### config.mk
export PLATFORM = asap7
export DESIGN_NAME = countdown_timer_flat
export DESIGN_NICKNAME = d
export VERILOG_FILES = /design/src/rtl/countdown_timer_if.sv /design/src/rtl/countdown_timer.sv /design/src/flat_wrapper.sv
export SDC_FILE = /design/constraint.sdc
export NUM_CORES = 1
export LEC_CHECK = 0
export BUFFER_PORTS_ARGS = -buffer_cell BUFx2_ASAP7_75t_R
export CAP_MARGIN = 15
export CORE_AREA = 1 1 5.1 5.3
export CORNER = BC
export CTS_BUF_LIST = BUFx8_ASAP7_75t_R
export DETAILED_ROUTE_END_ITERATION = 16
export DIE_AREA = 0 0 6.1 6.3
export PLACE_DENSITY = 0.69
export SYNTH_ARGS = -nofsm -noshare
export SYNTH_HDL_FRONTEND = slang
export SYNTH_SLANG_ARGS = --single-unit
### constraint.sdc
# times in ps, capacitances in fF
create_clock -name clk -period 210 [get_ports clk]
set_clock_uncertainty 5 [all_clocks]
set_input_delay 52.5 -clock clk [delete_from_list [all_inputs] [get_ports clk]]
set_output_delay 52.5 -clock clk [all_outputs]
set_load 3 [all_outputs]
### src/rtl/countdown_timer_if.sv
// rtl/countdown_timer_if.sv - control/status bundle between a consumer and countdown_timer
interface countdown_timer_if #(
    parameter int WIDTH = 4
);
    logic             load;
    logic [WIDTH-1:0] load_val;
    logic             pause;
    logic             stop;
    logic             ack;
    logic [WIDTH-1:0] count;
    logic             busy;
    logic             done;
    logic             tc;

    modport master (
        output load, load_val, pause, stop, ack,
        input  count, busy, done, tc
    );

    modport slave (
        input  load, load_val, pause, stop, ack,
        output count, busy, done, tc
    );
endinterface

### src/rtl/countdown_timer.sv
// rtl/countdown_timer.sv - loadable down-counter with terminal-count pulse and done/ack handshake
// Optional periodic mode: define COUNTDOWN_AUTO_RELOAD_EN.
module countdown_timer #(
    parameter int WIDTH = 4
) (
    input  logic               clk,
    input  logic               rst,
    countdown_timer_if.slave   tmr
);
    typedef enum logic [1:0] {
        S_IDLE = 2'd0,
        S_RUN  = 2'd1,
        S_DONE = 2'd2
    } state_t;

    state_t           state_q, state_d;
    logic [WIDTH-1:0] count_q, count_d;
    logic             tc_q, tc_d;
    logic             busy_q, done_q;
`ifdef COUNTDOWN_AUTO_RELOAD_EN
    logic [WIDTH-1:0] reload_q, reload_d;
`endif

    always_ff @(posedge clk or posedge rst) begin
        if (rst) begin
            state_q  <= S_IDLE;
            count_q  <= '0;
            tc_q     <= 1'b0;
            busy_q   <= 1'b0;
            done_q   <= 1'b0;
`ifdef COUNTDOWN_AUTO_RELOAD_EN
            reload_q <= '0;
`endif
        end else begin
            state_q  <= state_d;
            count_q  <= count_d;
            tc_q     <= tc_d;
            busy_q   <= (state_d == S_RUN);
            done_q   <= (state_d == S_DONE);
`ifdef COUNTDOWN_AUTO_RELOAD_EN
            reload_q <= reload_d;
`endif
        end
    end

    always_comb begin
        state_d  = state_q;
        count_d  = count_q;
        tc_d     = 1'b0;
`ifdef COUNTDOWN_AUTO_RELOAD_EN
        reload_d = reload_q;
`endif
        // load wins in every state; in DONE it doubles as the acknowledge
        if (tmr.load) begin
            if (tmr.load_val != '0) begin
                count_d  = tmr.load_val;
                state_d  = S_RUN;
`ifdef COUNTDOWN_AUTO_RELOAD_EN
                reload_d = tmr.load_val;
`endif
            end else begin
                count_d = '0;
                tc_d    = 1'b1;
                state_d = S_DONE;
            end
        end else begin
            case (state_q)
                S_IDLE: begin
                end
                S_RUN: begin
                    if (tmr.stop) begin
                        count_d = '0;
                        state_d = S_IDLE;
                    end else if (tmr.pause) begin
                        count_d = count_q;
                    end else if (count_q > WIDTH'(1)) begin
                        count_d = count_q - WIDTH'(1);
                    end else begin
                        tc_d = 1'b1;
`ifdef COUNTDOWN_AUTO_RELOAD_EN
                        count_d = reload_q;
`else
                        count_d = '0;
                        state_d = S_DONE;
`endif
                    end
                end
                S_DONE: begin
                    if (tmr.ack || tmr.stop) begin
                        state_d = S_IDLE;
                    end
                end
                default: begin
                    count_d = '0;
                    state_d = S_IDLE;
                end
            endcase
        end
    end

    assign tmr.count = count_q;
    assign tmr.busy  = busy_q;
    assign tmr.done  = done_q;
    assign tmr.tc    = tc_q;
endmodule

### src/flat_wrapper.sv
// flat-port wrapper written by rule: the top's interface ports become plain ports
module countdown_timer_flat 
#(
    parameter int WIDTH = 4
)
  (clk, rst, tmr_load, tmr_load_val, tmr_pause, tmr_stop, tmr_ack, tmr_count, tmr_busy, tmr_done, tmr_tc);
  countdown_timer_if #(.WIDTH(WIDTH)) tmr_i ();
  input  logic clk;
  input  logic rst;
  input wire logic [$bits(tmr_i.load)-1:0] tmr_load;
  input wire logic [$bits(tmr_i.load_val)-1:0] tmr_load_val;
  input wire logic [$bits(tmr_i.pause)-1:0] tmr_pause;
  input wire logic [$bits(tmr_i.stop)-1:0] tmr_stop;
  input wire logic [$bits(tmr_i.ack)-1:0] tmr_ack;
  output wire logic [$bits(tmr_i.count)-1:0] tmr_count;
  output wire logic [$bits(tmr_i.busy)-1:0] tmr_busy;
  output wire logic [$bits(tmr_i.done)-1:0] tmr_done;
  output wire logic [$bits(tmr_i.tc)-1:0] tmr_tc;
  assign tmr_i.load = tmr_load;
  assign tmr_i.load_val = tmr_load_val;
  assign tmr_i.pause = tmr_pause;
  assign tmr_i.stop = tmr_stop;
  assign tmr_i.ack = tmr_ack;
  assign tmr_count = tmr_i.count;
  assign tmr_busy = tmr_i.busy;
  assign tmr_done = tmr_i.done;
  assign tmr_tc = tmr_i.tc;
  countdown_timer #(.WIDTH(WIDTH)) u_core (.clk(clk), .rst(rst), .tmr(tmr_i));
endmodule
Yosys cells after proc, flatten, opt, wreduce, memory -nomap -nowiden:

Index checks and enable logic that the tools add are counted.

* add/subtract/negate cells: 1
* multipliers: 0
* div/mod/pow operators: 0
* order comparisons: 1
* equality and inequality tests: 6
* shift-type cells: 0
* muxes and demuxes: 19
* bitwise gates (word level): 0
* reduce and logical (&&, ||, !) cells: 5

Operator list (count)
* $mux W4: 5
* $mux W2: 6
* $pmux W4 S2: 1
* $mux W1: 6
* $pmux W2 S3: 1
* $eq A2 B1 Y1 const B: 2
* $eq A2 B2 Y1 const B: 2
* $gt A4 B1 Y1 const B: 1
* $ne A4 B4 Y1 const B: 1
* $reduce_bool A4 Y1: 1
* $sub A4 B1 Y4 const B: 1
* $logic_not A2 Y1: 1
* $ne A2 B1 Y1 const B: 1
* $reduce_and A2 Y1: 1
* $reduce_or A2 Y1: 1
* $logic_or A1 B1 Y1: 1

* flip-flop bits (word level): 9
* latch bits: 0
* bits in writable memories: 0
* bits in read-only memories: 0
* bits of input ports: 10
* word-level logic and storage cells: 37
* memories: 0

Logic depth before layout (Yosys ltp):

* depth in word-level cells: 7
* depth in mapped cells: 5

Worst setup path before layout:

Ideal clock, no wire load.

* path type: input -> register
* start point: input tmr_stop
* end point: register u_core.done_q (netlist: u_core.tmr.done)
* library setup time: 14.7 ps
* arrival time: 130.5 ps
* path slack: 59.8 ps
* stages: 5
* buffers on the path: 1
* cells stage by stage: NOR2x2 -> AND3x2 -> AO32x1 -> BUFx6f -> AO21x2

* longest elaborated chain between the ends: 5
* elaborated cells between the ends (all ways): 6
* classes of those cells: eq/ne (1); mux (4); reduce/logical (1)

RTL lines
* from (decl): RTL line flat_wrapper.sv:13 `input wire logic [$bits(tmr_i.stop)-1:0] tmr_stop;`
* $logic_or A1 B1 Y1: RTL line countdown_timer.sv:89 `if (tmr.ack || tmr.stop) begin`
* $mux W2: RTL line countdown_timer.sv:89
* $pmux W2 S3 (*): RTL line countdown_timer.sv:67 `case (state_q)`
* $mux W2 (*): RTL line countdown_timer.sv:54 `if (tmr.load) begin`
* via u_core.state_d[1]: RTL line countdown_timer.sv:16 `state_t state_q, state_d;`
* $eq A2 B2 Y1 (*): RTL line countdown_timer.sv:39 `done_q <= (state_d == S_DONE);`
* to (signal assigned): RTL line countdown_timer.sv:39
* to (decl): RTL line countdown_timer.sv:19 `logic busy_q, done_q;`

Mark *: on every way through the listed nets, which the timed path passes. The rest lies on a longest branch.
A chain may end at the register's enable or synchronous reset.

Final worst setup path:

* start point: register u_core.count_q[0] (netlist: u_core.tmr.count[0])
* end point: output tmr_count[0]

RTL lines
* from (decl): RTL line countdown_timer.sv:17 `logic [WIDTH-1:0] count_q, count_d;`
* from (signal assigned): RTL line countdown_timer.sv:36 `count_q <= count_d;`
* to (decl): RTL line flat_wrapper.sv:15 `output wire logic [$bits(tmr_i.count)-1:0] tmr_count;`

No word-level cell between the ends.

==> metrics.md <==
| Metric | Value |
|---|---|
| Final Util | between 50 and 60% |
| CTS tree | built |
| Cell Chain, Critical Path | INVx1 > BUFx2 |
| Slew @ Worst Pin | ~44 ps |
| Setup_tns | 0 ps |
| Total GRT Usage | 4.51% |
| FILL cells | 99 |
| Tmin final | 175 ps |
| H-tree depth | 1 |
| Die ar. | approximately 38 um^2 |
| Setup Fix Bufs, Post-CTS | 0 |
| Reg clk slew, reported paths | 8 ps |
| HPWL after DPL | approximately 99 um |
| Clk buf depth | 2 |
| Final setup fails | 0 |
| GRT Residual Overflow | 0 |
| Slew HR | a little under nine tenths |
| CTS root buffer | BUFx8 |
| Worst Setup Start Kind | register |
| Ports | 17 |
| Antenna Nets Post-Route | 0 |
| Clock latency on the worst-skew pair | between 30 and 40 ps |
| Post-CTS Hold Fix Bufs | 0 |
| CP Buf/Inv Count | 2 |
| Routability cong. | 0.468 |
| IO Port Bufs | 16 |
| Register area share after synthesis | 43.3% |
| Core area | 16.4 um^2 |
| Die Y | 6.30 um |
| Critical-path maximum fanout | 5 |
| LEAKAGE | 3.95 nW |
| Slew Viols, Final | 0 |
| Slowest CP cell | DFFASRHQNx1 |
| Die X | 6.10 um |
| Final period utilization | 83.1% |
| Routed M2 length | 41 um |
| Max Clk Rate | 5.73 GHz |
| Synth-to-layout area growth | 44.5% |
| Worst Path Arrival | 117 ps |
| TritonCTS buffer count | 3 |
| Pin count of the biggest net entering global routing | 9 |
| Worst path max stage delay | 52 ps |
| DR vias | 521 |
| Status | finished, final reports clean |
| Final hold slack | 23.8 ps |
| DRC violations left | 0 |
| # nets final | 85 |
| First-pass GRT wire length | 201 um |
| Diode count | 0 |
| Register Area | 2.65 um^2 |
| Flops & latches, synth | 7 |
| Wire length on M4 | 16 um |
| Post-CTS sizing | 0 |
| Final worst slack | between 30 and 40 ps |
| Clock Sinks | 7 |
| Initial DRC Count | 7 |
| CP Class | reg2out |
| CP endpoint kind | primary output |
| Yosys cell types | 18 |
| Footprint of the multi-input gates | roughly 2.6 um^2 |
| Rows | 15 |
| PD cells | between 20000 and 25000 nW/um^2 |
| Cells after synthesis | 49 |
| Syn_area_per_cell | 0.125 um^2 |
| Place WS | 40.9 ps |
| DRT Pass-1 Iters | 2 |
| Fraction of layout cells with a size suffix above 1 | between 30% and 40% |
| Vias in the first global route | 520 |
| HP Class | in2async |
| RSZ-0062 raised after global routing | false |
| Critical Path RT | 153 ps |
| Peak supply drop | roughly 5.2 mV |
| Final hold violation count | 0 |
| Vias/cell | 5.01 |
| DR WL/cell | 1.20 um |
| Post-Synthesis Cell Area | between 6 and 7 um^2 |
| Initial Utilization | 37.3% |
| M3 WL | 53 um |
| Routed WL | 125 um |
| Yosys warnings | 1 |
| CP top delay family | flip-flops |
| Max-cap violations | 0 |
==> through the flow <==
| stage | cells | cell area [um^2] | total power, mW |
|---|---|---|---|
| after floorplan | 55 | 6.39 | 0.0801 |
| after global placement | 100 | 8.28 | 0.0929 |
| after detailed placement | 100 | 8.28 | 0.0929 |
| after CTS | 104 | 8.85 | 0.181 |
| after global routing | 104 | 8.85 | 0.186 |
| final | 104 | 8.85 | 0.180 |
==> synthesized netlist by cell type <==
cell type	instances	share of area, %
INVx1	14	10
DFFASRHQNx1	7	43
AO32x1	5	9.5
AO21x1	4	5.7
AND3x1	3	4.3
AO22x1	2	4.3
NAND2x1	2	2.9
OA21x2	2	3.3
AND2x2	1	1.4
AND3x2	1	1.7
AO21x2	1	1.7
AO22x2	1	2.4
BUFx6f	1	2.4
INVx2	1	0.95
NOR2x2	1	2.4
OR2x2	1	1.4
OR4x1	1	1.7
TIEHIx1	1	0.71
==> sequential cells by signal, summed over array words and instances (netlist names) <==
name and count:
u_core.state_q 1, u_core.tmr.count 4, u_core.tmr.done 1, u_core.tmr.tc 1
==> path summary, 6_finish.rpt <==
kind | from | endpoint | slack (ps) | cells after the start
max in group asynchronous | rst | u_core.state_q[0]$_DFF_PP0_ | 167 | 2
setup / recovery | u_core.tmr.count[0]$_DFFE_PP0P_ | tmr_count[0] | 35 | 2
hold / removal | rst | u_core.tmr.count[1]$_DFFE_PP0P_ | 24 | 2
setup reg to reg | u_core.state_q[0]$_DFF_PP0_ | u_core.tmr.count[1]$_DFFE_PP0P_ | 69 | 4
min in group clk | tmr_load_val[3] | u_core.tmr.count[3]$_DFFE_PP0P_ | 31 | 2
hold reg to reg | u_core.tmr.done$_DFF_PP0_ | u_core.tmr.done$_DFF_PP0_ | 52 | 2
==> layout make-up <==
cell class / instances / share of cell area, %
Clock buffer: 3 / 5.93
Multi-Input combinational cell: 25 / 29.5
Clock inverter: 1 / 0.494
Timing Repair Buffer: 16 / 13.2
Inverter: 15 / 7.58
Tie cell: 7 / 3.46
Sequential cell: 7 / 30.0
Tap cell: 30 / 9.88
==> worst register-to-register path, delay by kind of cell (launching register included) <==
family | cells | stage delay, ps
AOI/OAI and AO/OA | 2 | 39
buffers and inverters | 1 | 9
DFF | 1 | 46
and+or+nand+nor | 1 | 28
==> power by group <==
group | switching [mW] | leakage [nW] | internal [mW]
sequential | 0.00590 | 0.775 | 0.0428
clock | 0.0218 | 0.473 | 0.0654
combinational | 0.0225 | 2.70 | 0.0213
==> logic make-up (layout without fill, tap and decap cells) <==
family / Yosys count / count (layout) / share of synthesized area (%)
and+or+nand+nor: 10 / 10 / 15.7
other: 1 / 7 / 0.714
buffers and inverters: 16 / 35 / 13.3
DFF: 7 / 7 / 43.3
AOI/OAI and AO/OA: 15 / 15 / 26.9
==> placed cells by master, fill, tap and decap left out <==
master / n
AND2x2: 1
AND3x1: 3
AND3x2: 1
AO21x1: 4
AO21x2: 1
AO22x1: 2
AO22x2: 1
AO32x1: 5
BUFx2: 16
BUFx8: 3
DFFASRHQNx1: 7
INVx1: 15
INVx2: 1
NAND2x1: 2
NOR2x2: 1
OA21x2: 2
OR2x2: 1
OR4x1: 1
TIEHIx1: 7
==> routing by layer <==
metal | global-route usage (%) | share of wire [%] | vias to the layer above
M7 | 0 | 0 | -
M6 | 0 | 0 | 0
M5 | 5.11 | 10 | 0
M4 | 2.87 | 13 | 12
M3 | 6.83 | 42 | 37
M2 | 8.05 | 33 | 266
M1 | - | - | 206
Power figures use the tool's default switching activity.
